<file path="config.mk">
export PLATFORM = ihp-sg13g2
export DESIGN_NAME = sync_fifo
export DESIGN_NICKNAME = d
export VERILOG_FILES = /design/src/rtl/sync_fifo_pkg.sv /design/src/rtl/sync_fifo_mem.sv /design/src/rtl/sync_fifo.sv
export SDC_FILE = /design/constraint.sdc
export NUM_CORES = 1
export LEC_CHECK = 0
export ABC_AREA = 1
export BUFFER_PORTS_ARGS = -buffer_cell sg13g2_buf_2
export CAP_MARGIN = 40
export CORE_MARGIN = 20
export CORE_UTILIZATION = 35
export CTS_BUF_LIST = sg13g2_buf_16
export DETAILED_ROUTE_END_ITERATION = 10
export GPL_TIMING_DRIVEN = 0
export SYNTH_ARGS = -nofsm -noshare
export SYNTH_HDL_FRONTEND = slang
export SYNTH_SLANG_ARGS = --single-unit
</file>
<file path="constraint.sdc">
create_clock -name clock -period 3.1 [get_ports clock]
set_input_delay 0.62 -clock clock [delete_from_list [all_inputs] [get_ports clock]]
set_output_delay 0.62 -clock clock [all_outputs]
set_load 0.02 [all_outputs]
</file>
<file path="src/rtl/sync_fifo_pkg.sv">
// rtl/sync_fifo_pkg.sv - shared defaults and pointer-width helper for sync_fifo
package sync_fifo_pkg;

    localparam int FIFO_DEF_WIDTH = 8;
    localparam int FIFO_DEF_DEPTH = 8;

    // Address width of a power-of-two deep array; count uses one extra bit to reach DEPTH.
    function automatic int fifo_ptr_w(input int depth);
        return $clog2(depth);
    endfunction

endpackage

</file>
<file path="src/rtl/sync_fifo_mem.sv">
// rtl/sync_fifo_mem.sv - FIFO storage array, registered write, combinational read, no reset
module sync_fifo_mem
    import sync_fifo_pkg::*;
#(
    parameter int WIDTH = FIFO_DEF_WIDTH,
    parameter int DEPTH = FIFO_DEF_DEPTH
) (
    input  logic                          clock,
    input  logic                          wr_en,
    input  logic [fifo_ptr_w(DEPTH)-1:0]  wr_addr,
    input  logic [WIDTH-1:0]              wr_data,
    input  logic [fifo_ptr_w(DEPTH)-1:0]  rd_addr,
    output logic [WIDTH-1:0]              rd_data
);

    logic [WIDTH-1:0] mem [DEPTH];

    always_ff @(posedge clock) begin
        if (wr_en) begin
            mem[wr_addr] <= wr_data;
        end
    end

    assign rd_data = mem[rd_addr];

endmodule

</file>
<file path="src/rtl/sync_fifo.sv">
// rtl/sync_fifo.sv - show-ahead synchronous FIFO; SYNC_FIFO_ERR_FLAGS_EN adds sticky overflow/underflow
module sync_fifo
    import sync_fifo_pkg::*;
#(
    parameter int WIDTH    = FIFO_DEF_WIDTH,
    parameter int DEPTH    = FIFO_DEF_DEPTH,
    parameter int AF_LEVEL = DEPTH - 2
) (
    input  logic                        clock,
    input  logic                        reset,
    input  logic                        push,
    input  logic                        pop,
    input  logic [WIDTH-1:0]            D,
`ifdef SYNC_FIFO_ERR_FLAGS_EN
    input  logic                        clear_err,
    output logic                        overflow,
    output logic                        underflow,
`endif
    output logic [WIDTH-1:0]            Q,
    output logic                        full,
    output logic                        empty,
    output logic                        almost_full,
    output logic [fifo_ptr_w(DEPTH):0]  count
);

    localparam int AW = fifo_ptr_w(DEPTH);
    localparam int CW = AW + 1;
    localparam logic [CW-1:0] FULL_CNT = CW'(DEPTH);
    localparam logic [CW-1:0] AF_CNT   = CW'(AF_LEVEL);
    localparam logic [CW-1:0] CNT_ONE  = CW'(1);
    localparam logic [AW-1:0] PTR_ONE  = AW'(1);

    logic [AW-1:0]    wr_ptr;
    logic [AW-1:0]    rd_ptr;
    logic [WIDTH-1:0] mem_rdata;
    logic             do_push;
    logic             do_pop;

    // A pop on a full FIFO frees the slot the simultaneous push lands in.
    assign do_push = push && (!full || pop);
    assign do_pop  = pop && !empty;

    always_ff @(posedge clock or posedge reset) begin
        if (reset) begin
            wr_ptr <= '0;
            rd_ptr <= '0;
            count  <= '0;
        end else begin
            if (do_push) begin
                wr_ptr <= wr_ptr + PTR_ONE;
            end
            if (do_pop) begin
                rd_ptr <= rd_ptr + PTR_ONE;
            end
            case ({do_push, do_pop})
                2'b10:   count <= count + CNT_ONE;
                2'b01:   count <= count - CNT_ONE;
                default: count <= count;
            endcase
        end
    end

    // Status flags decode the registered count only, so push/pop never reach them combinationally.
    assign full        = (count == FULL_CNT);
    assign empty       = (count == '0);
    assign almost_full = (count >= AF_CNT);
    assign Q           = empty ? '0 : mem_rdata;

    sync_fifo_mem #(
        .WIDTH (WIDTH),
        .DEPTH (DEPTH)
    ) u_mem (
        .clock   (clock),
        .wr_en   (do_push),
        .wr_addr (wr_ptr),
        .wr_data (D),
        .rd_addr (rd_ptr),
        .rd_data (mem_rdata)
    );

`ifdef SYNC_FIFO_ERR_FLAGS_EN
    logic ovf_event;
    logic unf_event;

    // push+pop on empty is a plain push, so only a lone pop counts as underflow.
    assign ovf_event = push && full && !pop;
    assign unf_event = pop && empty && !push;

    always_ff @(posedge clock or posedge reset) begin
        if (reset) begin
            overflow  <= 1'b0;
            underflow <= 1'b0;
        end else begin
            if (ovf_event) begin
                overflow <= 1'b1;
            end else if (clear_err) begin
                overflow <= 1'b0;
            end
            if (unf_event) begin
                underflow <= 1'b1;
            end else if (clear_err) begin
                underflow <= 1'b0;
            end
        end
    end
`endif

endmodule
</file>
; Word level (Yosys, flattened, before mapping)
; Memory sizes are Yosys's and may differ from the RTL's.
; Cells that the tools add are included.
[classes]
order_cmp = 1
n_eq_ne = 3
addsub = 4
reduce_logical = 7
n_mux = 4
[ops]
columns = op, n
row1 = 8-bit 2-to-1 mux, 1
row2 = 4-bit case mux with 2 select lines, 1
row3 = 3-bit by 1-bit adder with 3-bit output (second input constant), 2
row4 = 4-bit by 1-bit adder with 4-bit output (second input constant), 1
row5 = 4-bit == test (second input constant), 1
row6 = 4-bit by 3-bit greater-or-equal comparator with 1-bit output (second input constant), 1
row7 = 4-bit zero test, 1
row8 = 4-bit by 1-bit subtractor with 4-bit output (second input constant), 1
row9 = 2-bit by 1-bit == test with 1-bit output (second input constant), 1
row10 = 2-bit == test (second input constant), 1
row11 = 1-bit logical AND, 2
row12 = 1-bit zero test, 2
row13 = 1-bit 2-to-1 mux, 2
row14 = 2-bit nonzero test, 1
row15 = 1-bit logical OR, 1
[totals]
register_bits = 10
memories = 1
input_bits = 12
ram_bits = 64
[memory_table]
columns = name, depth, word_bits, rd, rd_ports_with_merged_regs, write_ports, line_no
row1 = u_mem.mem, 8, 8, 1, 0, 1, sync_fifo_mem.sv:16  ; logic [WIDTH-1:0] mem [DEPTH];

; Depth between registers and ports, before layout
; Gate-level depths: netlist of run 1.
[depth]
depth_word = 6
mapped_depth = 12

; Hierarchy
; Synthesis of run 1 repeated with hierarchy kept, for this count alone.
[hier_totals]
hier_cells = 492
hier_area_um2 = 7092.5
[by_module_without_submodules]
columns = mod, n_inst, area_each_um2, seq_area_each_um2, cells_per_inst
row1 = sync_fifo_mem, 1, 6054.7, 3135.3, 423
row2 = sync_fifo, 1, 1037.8, 489.9, 69

; Worst setup path before layout of run 1
; No wires, ideal clock.
[synth_path]
path_type = flip-flop to output port
startpoint = register rd_ptr[1]
endpoint = output Q[0]
stages_incl_launch_ff = 8
path_buffers = 2
slack_ps = 1596
t_arrival_ps = 884
required_ps = 2480
path_cell_list = dfrbpq_1 -> buf_2 -> nand2_1 -> inv_1 -> buf_1 -> a22oi_1 -> nand3_1 -> and3_1
[synth_via]
elab_chain_len = 2
[synth_rtl]
columns = item, line_no
row1 = "start, declared", sync_fifo.sv:34  ; logic [AW-1:0] rd_ptr;
row2 = "start signal, assigned", sync_fifo.sv:53  ; rd_ptr <= rd_ptr + PTR_ONE;
row3 = memory 8 x 8 bit, n/a
row4 = 8-bit 2-to-1 mux, sync_fifo.sv:67  ; assign Q = empty ? '0 : mem_rdata;
row5 = "end, declared", sync_fifo.sv:19  ; output logic [WIDTH-1:0] Q,
; No other way between the ends.

; Worst setup path after layout of run 1
[layout_path]
startpoint = register rd_ptr[1]
endpoint = output Q[4]
; Same word-level chain as after synthesis.

==> impl_metrics.env, run 1 <==
export IMPL_fmax_mhz=429
export IMPL_cp_num_buf_inv=6
export IMPL_die_w_um=176
export IMPL_holdBufCountCts=0
export IMPL_ys_warnings_count=1
export IMPL_synth_top_area_share_pct=55.8
export IMPL_die_y_um=176
export IMPL_clockBufferDepth=2
export IMPL_synth_comb_area_leader="simple AND/OR/NAND/NOR gates"
export IMPL_tightest_slew_ps=322
export IMPL_portBuffers=26
export IMPL_drc_errors=0
export IMPL_synth_compound_area_share_pct=16.8
export IMPL_hp_class="reg2reg"
export IMPL_ys_types=26
export IMPL_cpLargestDelayFamily="buffers and inverters"
export IMPL_grt_use_total_pct=5.65
export IMPL_slowest_delay_ps=230
export IMPL_violations="max-fanout violations"
export IMPL_r2r_cells=8
export IMPL_viasPerCell=5.60
export IMPL_fin_skew_ps=4.40
export IMPL_period_needed_ps=2330
export IMPL_via_count=2914
export IMPL_clkTransAtPathRegs_ps=20
export IMPL_dr_first_iter_drc_count=104
export IMPL_clock_latency_ps=210
export IMPL_htreeDepth=4
export IMPL_wl_per_cell_um=23.5
export IMPL_area_delta_synth_final_pct=25.2
export IMPL_crit_path_frequent_cell="buf_1"
export IMPL_hold_worst_slack_ps=289
export IMPL_synthMuxAreaShare_pct=0
export IMPL_p_sw_share_pct=27.7
export IMPL_io_pin_count=27
export IMPL_status="complete, but fails checks"
export IMPL_setup_viol=0
export IMPL_drt_pass1_iterations=4
export IMPL_r2r_start="count[2]"
export IMPL_tap_cells=0
export IMPL_overflow=0
export IMPL_syn_cell_area_mm2=0.00650
export IMPL_setup_slack_ps=770
export IMPL_core_area_mm2=0.0180
export IMPL_startpoint="rd_ptr[1]"
export IMPL_fin_nets=528
export IMPL_p_switching_mw=1.23
export IMPL_p_clk_share_pct=25.0
export IMPL_power_density_mw_per_mm2=546
export IMPL_num_fill_cells=1081
export IMPL_seqPwrFrac_pct=46.6
export IMPL_cts_root_buf="buf_16"
export IMPL_ys_seq_elements=74
export IMPL_cp_required_ps=2480
export IMPL_hold_violations=0
export IMPL_critical_path_class="reg2out"
export IMPL_worstPathCellList="buf_2 -> buf_1 -> nand2_1 -> inv_1 -> buf_1 -> buf_1 -> a22oi_1 -> nand3_1 -> and3_1 -> buf_2"
export IMPL_cts_tree="built"
export IMPL_drive_above_1_share_pct=14.6
export IMPL_cts_resized=0
export IMPL_antenna_left=0
export IMPL_cts_made_buffers=17
export IMPL_cap_violations=0
export IMPL_dominantRegCellSynth="dfrbpq_1"
export IMPL_tns_ps=0
export IMPL_finalPower_mw=4.44
export IMPL_min_period_over_period_pct=75.2
export IMPL_yosys_area_top_type="dfrbpq_1"
export IMPL_cts_sinks=74
export IMPL_rows=35
export IMPL_synthTopCellsByArea="dfrbpq_1, a21oi_1, o21ai_1, nand2_1, nor2_1"
export IMPL_min_from="u_mem.mem[7][3]"
export IMPL_critPathLaunchType="flop"
export IMPL_dieArea_mm2=0.0311
export IMPL_routabilityCongestion=0.498
export IMPL_synth_simple_gate_area_share_pct=17.4
export IMPL_slew_violations=0
export IMPL_p_leak_nw=663
export IMPL_routed_wl_um=12200
export IMPL_antenna_found_initial=0
export IMPL_place_ws_ps=998
export IMPL_synth_xor_area_share_pct=2.01
export IMPL_rsz0062_at_grt="no"
export IMPL_min_delay_path_depth=2
export IMPL_internal_power_mw=3.21
export IMPL_crit_cells=10
export IMPL_syn_area_per_cell_um2=16.7
export IMPL_grt_pass1_wl_um=19700
export IMPL_ys_seq_area_share_pct=55.8
export IMPL_comb_power_share_pct=28.4
export IMPL_crit_fanout=8
export IMPL_slew_limit_headroom_pct=87.1
export IMPL_start_util_pct=36.1
export IMPL_hpwl_um=9650
export IMPL_synthCells=389
export IMPL_first_global_vias=3068
export IMPL_cp_end_kind="output pin"
export IMPL_postCtsSetupRepairBufs=0
export IMPL_cp_slowest_cell="buf_1"
export IMPL_drv_fanout=1
export IMPL_diodes=0
export IMPL_grt_max_degree=17
export IMPL_vdd_drop_max_uv=11000
export IMPL_crit_arrival_ps=1710
sequential cells by signal, indices dropped and copies added, names as in the netlist:
| signal | cells |
|---|---|
| rd_ptr | 3 |
| count | 4 |
| u_mem.mem | 64 |
| wr_ptr | 3 |
worst paths after layout:
| kind | to | slack, ps |
|---|---|---|
| max | Q[4] | 770 |
| min | u_mem.mem[7][3] | 290 |
| max reg2reg | count[3] | 1450 |
| min reg2reg | u_mem.mem[7][3] | 290 |
| min in group asynchronous | count[2] | 660 |
| max in group asynchronous | wr_ptr[0] | 2120 |
final cells by class:
class | instances | area, um^2 | share of cell area (%)
plain buffers | 20 | 278 | 3.41
clock buffers | 17 | 771 | 9.48
clock inverters | 6 | 32.7 | 0.402
inverters | 38 | 236 | 2.90
multi-input cells | 256 | 2350 | 28.9
flip-flops and latches | 74 | 3630 | 44.6
tie cells | 64 | 464 | 5.71
repair buffers | 45 | 374 | 4.60
placed cells by master (no fill, tap or decap), types with 17 or more instances in the layout:
cell	count
buf_1	28
nor2_1	34
nand2_1	47
buf_16	17
tiehi	64
dfrbpq_1	74
buf_2	28
nand3_1	21
a21oi_1	55
o21ai_1	50
inv_1	40
synth_stat cells (all sizes together), types with 6 or more instances:
| library cell | n |
|---|---|
| dfrbpq | 74 |
| a21oi | 57 |
| nand2 | 51 |
| o21ai | 50 |
| inv | 38 |
| nor2 | 38 |
| nand3 | 21 |
| buf | 20 |
| a22oi | 10 |
| and3 | 8 |
| xnor2 | 8 |
| nor3 | 6 |
worst register-to-register path, stage delays in order (launching register included):
cell and delay (ps):
dfrbpq_1 270, inv_8 50, nand3_1 70, buf_8 90, buf_1 240, nand3_1 310
o21ai_1 240, nand3_1 150, xnor2_1 120
cell families after synthesis:
group	Yosys count
AOI/OAI and AO/OA	117
xor gates and xnor gates	9
buffers and inverters	58
DFF	74
other	1
and+or+nand+nor	130
metrics by stage:
| stage | util [%] | cell area [um^2] | std cells |
|---|---|---|---|
| 5_1_grt | 45.2 | 8130 | 520 |
| 6_report | 45.2 | 8130 | 520 |
| 2_1_floorplan | - | 6950 | 452 |
| 4_1_cts | 45.2 | 8130 | 520 |
| 3_3_place_gp | 40.0 | 7190 | 478 |
| 3_5_place_dp | 40.8 | 7330 | 497 |
power by group through the flow:
stage	sequential, mW	combinational, mW	clock, mW
floorplan	2.05	0.843	0
global placement	2.06	1.20	0
detailed placement	2.07	1.27	0
CTS	2.07	1.28	1.13
global route	2.10	1.42	1.16
finish	2.07	1.26	1.11
metal layers:
metal / vias up / track usage [%] / wire length [um] / part of all wire (%)
Metal1: 1552 / - / - / -
Metal2: 1317 / 13.6 / 6330 / 52
Metal3: 45 / 9.49 / 5650 / 46
Metal4: 0 / 0 / 255 / 2.1
Metal5: - / 0 / 0 / 0
(Power assumes the default switching activity.)
==> inputs of run 2 (changes only) <==
Clock period 3.1 ns to 2.1 ns, I/O delays scaled along.
==> run 2 against run 1 <==
  * The run still ends with max-fanout violations unresolved
  * Worst setup slack got worse by 590 ps
  * Final cell count rose by 0.58%
  * Utilization rose by 0.17 points
  * Clock power rose by 48%
  * Via count rose by 0.62%
  * Routed wire length rose by 0.47%
  * Sequential power rose by 47%
  * Clock skew barely moved
  * Register-to-register slack got worse by 1000 ps
  * Largest cell class unchanged
  * Highest routed layer is now Metal5
==> impl_metrics.env, run 2 (synthesis results as in run 1) <==
export IMPL_status="complete, but fails checks"
export IMPL_violations="max-fanout violations"
export IMPL_largest_reg_flops=64
export IMPL_cts_tree="built"
export IMPL_tap_cells=0
export IMPL_diodes=0
export IMPL_overflow=0
export IMPL_die_y_um=176
export IMPL_cp_required_ps=1680
export IMPL_wl_per_cell_um=23.5
export IMPL_grt_pass1_wl_um=19700
export IMPL_dr_first_iter_drc_count=119
export IMPL_io_pin_count=27
export IMPL_crit_fanout=8
export IMPL_min_period_over_period_pct=91.3
export IMPL_start_util_pct=36.1
export IMPL_comb_power_share_pct=28.7
export IMPL_cp_end_kind="output pin"
export IMPL_die_w_um=176
export IMPL_via_count=2932
export IMPL_critPathLaunchType="flop"
export IMPL_p_leak_nw=661
export IMPL_cts_made_buffers=17
export IMPL_grt_max_degree=17
export IMPL_vdd_drop_max_uv=16100
export IMPL_setup_viol=0
export IMPL_mostFrequentLayoutCell="dfrbpq_1"
export IMPL_r2r_start="count[2]"
export IMPL_wl_metal4_um=233
export IMPL_clockBufferDepth=2
export IMPL_largestRegisters="u_mem.mem: 64 flops, count: 4 flops"
export IMPL_clkTransAtPathRegs_ps=20
export IMPL_drv_fanout=1
export IMPL_regToRegSetupSlack_ps=440
export IMPL_fin_skew_ps=4.48
export IMPL_tns_ps=0
export IMPL_finalPower_mw=6.58
export IMPL_clock_latency_ps=210
export IMPL_dieArea_mm2=0.0311
export IMPL_rsz0062_at_grt="no"
export IMPL_drt_pass1_iterations=4
export IMPL_slew_limit_headroom_pct=87.2
export IMPL_tightest_slew_ps=322
export IMPL_first_global_vias=3068
export IMPL_power_density_mw_per_mm2=807
export IMPL_internal_power_mw=4.76
export IMPL_portBuffers=26
export IMPL_core_area_mm2=0.0180
export IMPL_grt_use_total_pct=5.65
export IMPL_holdBufCountCts=0
export IMPL_rows=35
export IMPL_period_needed_ps=1920
export IMPL_cap_violations=0
export IMPL_antenna_left=0
export IMPL_metal3WireLength_um=5670
export IMPL_routed_wl_um=12300
export IMPL_worstPathCellList="buf_2 -> buf_2 -> nand2_1 -> inv_2 -> buf_1 -> buf_2 -> a22oi_1 -> nand3_1 -> and3_1 -> buf_2"
export IMPL_final_area_mm2=0.00816
export IMPL_final_cell_mix="dfrbpq_1, tiehi, a21oi_1"
export IMPL_startpoint="rd_ptr[1]"
export IMPL_htreeDepth=4
export IMPL_critical_path_class="reg2out"
export IMPL_hp_class="reg2reg"
export IMPL_placed_cell_area_mm2=0.00733
export IMPL_min_from="u_mem.mem[7][3]"
export IMPL_crit_arrival_ps=1500
export IMPL_r2r_end="count[3]"
export IMPL_hold_violations=0
export IMPL_fin_nets=531
export IMPL_cp_slowest_cell="buf_2"
export IMPL_fmax_mhz=522
export IMPL_p_switching_mw=1.82
export IMPL_r2r_cells=8
export IMPL_largest_register="u_mem.mem"
export IMPL_final_util_pct=45.4
export IMPL_wl_metal2_um=6390
export IMPL_routabilityCongestion=0.498
export IMPL_crit_path_frequent_cell="buf_2"
export IMPL_drc_errors=0
export IMPL_slew_violations=0
export IMPL_viasPerCell=5.61
export IMPL_seqPwrFrac_pct=46.4
export IMPL_slowest_delay_ps=170
export IMPL_hpwl_um=9650
export IMPL_cts_sinks=74
export IMPL_cts_root_buf="buf_16"
export IMPL_antenna_found_initial=0
export IMPL_p_clk_share_pct=24.9
export IMPL_p_sw_share_pct=27.7
export IMPL_cp_endpoint="Q[4]"
export IMPL_drive_above_1_share_pct=15.5
export IMPL_area_delta_synth_final_pct=25.6
-- run 2: cell type report --
cell class	count	area (um^2)
clock buffers	17	771
inverters	38	238
fillers	1082	9810
flip-flops and latches	74	3630
repair buffers	48	403
plain buffers	20	278
tie cells	64	464
multi-input cells	256	2350
clock inverters	6	32.7
-- run 2: what timing repair did --
item                                    CTS  global route
endpoints found under the setup margin    6             7
pin swaps                                 0             0
resized for setup                         1             4
setup buffers                             0             3
-- run 2: through the flow --
step | worst slack, ps | hold slack, ps | std cells
after floorplan | 796 | 268 | 452
after global placement | 412 | 278 | 478
after detailed placement | 198 | 284 | 497
after CTS | 0.120 | 292 | 520
after global routing | 56.0 | 311 | 523
final | 184 | 289 | 523
-- run 2: power by group through the flow --
stage / combinational [mW] / sequential, mW / clock (mW)
after floorplan: 1.24 / 3.03 / 0
after global placement: 1.77 / 3.05 / 0
after detailed placement: 1.87 / 3.06 / 0
after CTS: 1.89 / 3.05 / 1.67
after global routing: 2.12 / 3.10 / 1.72
final: 1.89 / 3.05 / 1.64
-- run 2: per-layer routing --
layer | track usage (%) | up-vias | share of wire (%)
Metal4 | 0 | 2 | 1.9
Metal5 | 0 | - | 0.0081
Metal1 | - | 1557 | -
Metal3 | 9.49 | 50 | 46
Metal2 | 13.6 | 1323 | 52
-- run 2: critical path: cells and delay by family, from the launching register on --
family                 cells  cell delay [ps]
AOI/OAI and AO/OA          1               90
buffers and inverters      6              750
DFF                        1              160
and+or+nand+nor            3              290
-- run 2: worst min-delay path by stage --
stage	end	slack, ps	depth (start not counted)
after floorplan	u_mem.mem[7][5]	270	2
after global placement	u_mem.mem[7][2]	280	2
after detailed placement	u_mem.mem[7][0]	280	2
after CTS	u_mem.mem[7][0]	290	2
after global routing	u_mem.mem[7][0]	310	2
final	u_mem.mem[7][3]	290	2
==> inputs of run 3 (changes only) <==
Settings changed: CELL_PAD_IN_SITES_DETAIL_PLACEMENT from default to 1, CELL_PAD_IN_SITES_GLOBAL_PLACEMENT from default to 1, CORE_MARGIN 20 to default, PLACE_DENSITY_LB_ADDON from default to 0.1, RECOVER_POWER from default to 100.
==> run 3 against run 2 <==
  * First-iteration DRC count decreased by 8.4%
  * Final cell count down 0.38%
  * Global-route usage rose by 1.2 points
  * The flow still finishes with violations (max-fanout violations)
  * Highest routed layer is now Metal4
  * Worst setup slack worse by 42 ps
==> impl_metrics.env, run 3 (synthesis results as in run 1) <==
export IMPL_htreeDepth=4
export IMPL_crit_fanout=8
export IMPL_period_needed_ps=1960
export IMPL_io_pin_count=27
export IMPL_rsz0062_at_grt="no"
export IMPL_largest_register="u_mem.mem"
export IMPL_clkTransAtPathRegs_ps=20
export IMPL_cap_violations=0
export IMPL_grt_max_degree=17
export IMPL_r2r_end="u_mem.mem[4][6]"
export IMPL_status="complete, but fails checks"
export IMPL_grt_use_total_pct=6.85
export IMPL_crit_arrival_ps=1540
export IMPL_cts_made_buffers=17
export IMPL_critPathLaunchType="flop"
export IMPL_power_density_mw_per_mm2=815
export IMPL_die_w_um=171
export IMPL_routabilityCongestion=0.457
export IMPL_vdd_drop_max_uv=8710
export IMPL_violations="max-fanout violations"
export IMPL_slew_violations=0
export IMPL_largestRegisters="u_mem.mem: 64 flops, count: 4 flops"
export IMPL_setup_viol=0
export IMPL_diodes=0
export IMPL_hold_path_end="u_mem.mem[7][7]"
export IMPL_largest_reg_flops=64
export IMPL_regToRegSetupSlack_ps=210
export IMPL_first_global_vias=3184
export IMPL_min_period_over_period_pct=93.3
export IMPL_routed_wl_um=13900
export IMPL_r2r_start="count[2]"
export IMPL_mostFrequentLayoutCell="dfrbpq_1"
export IMPL_fmax_mhz=511
export IMPL_gr_usage_metal4_pct=0
export IMPL_hold_violations=0
export IMPL_min_from="u_mem.mem[7][7]"
export IMPL_via_count=2910
export IMPL_drive_above_1_share_pct=10.6
export IMPL_fin_nets=529
export IMPL_cts_tree="built"
export IMPL_p_leak_nw=621
export IMPL_viasPerCell=5.59
export IMPL_area_delta_synth_final_pct=23.7
export IMPL_hp_class="reg2reg"
export IMPL_clockBufferDepth=2
export IMPL_tns_ps=0
export IMPL_clock_latency_ps=210
export IMPL_antenna_found_initial=0
export IMPL_wl_per_cell_um=26.6
export IMPL_r2r_cells=12
export IMPL_final_cell_mix="dfrbpq_1, tiehi, a21oi_1"
export IMPL_busiest_layer="Metal2"
export IMPL_seq_area_mm2=0.00363
export IMPL_dieArea_mm2=0.0293
export IMPL_cts_root_buf="buf_16"
export IMPL_tap_cells=0
export IMPL_min_delay_path_depth=2
export IMPL_num_fill_cells=1252
export IMPL_holdBufCountCts=0
export IMPL_cts_sinks=74
export IMPL_rows=35
export IMPL_tightest_slew_ps=564
export IMPL_die_y_um=171
export IMPL_critical_path_class="reg2out"
export IMPL_grt_util_metal2_pct=17.1
export IMPL_final_area_mm2=0.00803
export IMPL_slew_limit_headroom_pct=77.5
export IMPL_grt_use_metal3_pct=10.9
export IMPL_overflow=0
export IMPL_grt_pass1_wl_um=21700
export IMPL_hpwl_um=10700
export IMPL_portBuffers=26
export IMPL_start_util_pct=36.1
export IMPL_cp_end_kind="output pin"
export IMPL_fin_skew_ps=3.80
export IMPL_antenna_left=0
export IMPL_drc_errors=0
export IMPL_final_util_pct=44.7
export IMPL_placed_cell_area_mm2=0.00733
export IMPL_drt_pass1_iterations=4
export IMPL_cp_required_ps=1680
export IMPL_core_area_mm2=0.0180
export IMPL_drv_fanout=1
export IMPL_dr_first_iter_drc_count=109
export IMPL_multi_input_area_mm2=0.00230
## run 3: cell count changes in the layout (fill, tap and decap cells not counted), sizes merged
| cell | before | now |
|---|---|---|
| buf | 85 | 82 |
| dlygate4sd2 | 0 | 1 |
## run 3: critical path, stage by stage, from the launching register on
cell      delay [ps]
dfrbpq_1         170
buf_2             80
buf_2            140
nand2_1           90
inv_2            110
buf_1            150
buf_2            180
a22oi_1           90
nand3_1           50
and3_1           150
buf_2            120
## run 3: per-stage QoR
step | power, mW | setup slack, ps | cells | hold slack, ps
6_report | 6.55 | 142 | 521 | 290
5_1_grt | 6.94 | 15.3 | 521 | 298
4_1_cts | 6.69 | 43.3 | 521 | 291
3_5_place_dp | 4.99 | 103 | 497 | 283
3_3_place_gp | 4.87 | 350 | 478 | 279
2_1_floorplan | 4.27 | 796 | 452 | 268
## run 3: area by class of cell
cell class | count | area share (%)
clock buffers | 17 | 9.60
tie cells | 64 | 5.78
flip-flops and latches | 74 | 45.1
multi-input cells | 256 | 28.6
clock inverters | 6 | 0.407
plain buffers | 20 | 2.96
inverters | 38 | 2.96
repair buffers | 46 | 4.59
## run 3: metal layers
layer | up-vias | wire length, um | part of all wire [%]
Metal5 | - | 0 | 0
Metal4 | 0 | 119 | 0.86
Metal3 | 22 | 6150 | 44
Metal2 | 1342 | 7600 | 55
Metal1 | 1546 | - | -
## run 3: report_power, final
part           internal [mW]  switching (mW)  total (mW)
Sequential              2.83           0.213        3.05
Clock                   1.17           0.484        1.66
Combinational          0.696            1.15        1.84
Total                   4.70            1.84        6.55
## run 3: how the worst max path moves through the flow
stage          startpoint   end  slack (ps)  cells past startpoint
2_1_floorplan   rd_ptr[1]  Q[0]         800                      7
3_3_place_gp    rd_ptr[1]  Q[1]         350                      8
3_5_place_dp    rd_ptr[1]  Q[1]         100                     10
4_1_cts         rd_ptr[1]  Q[2]          40                     10
5_1_grt         rd_ptr[1]  Q[4]          20                     10
6_report        rd_ptr[1]  Q[2]         140                     10
## run 3: timing repair
item	in CTS	in global routing
endpoints found under the setup margin	7	6
setup buffers	1	0
gates resized for setup	3	2
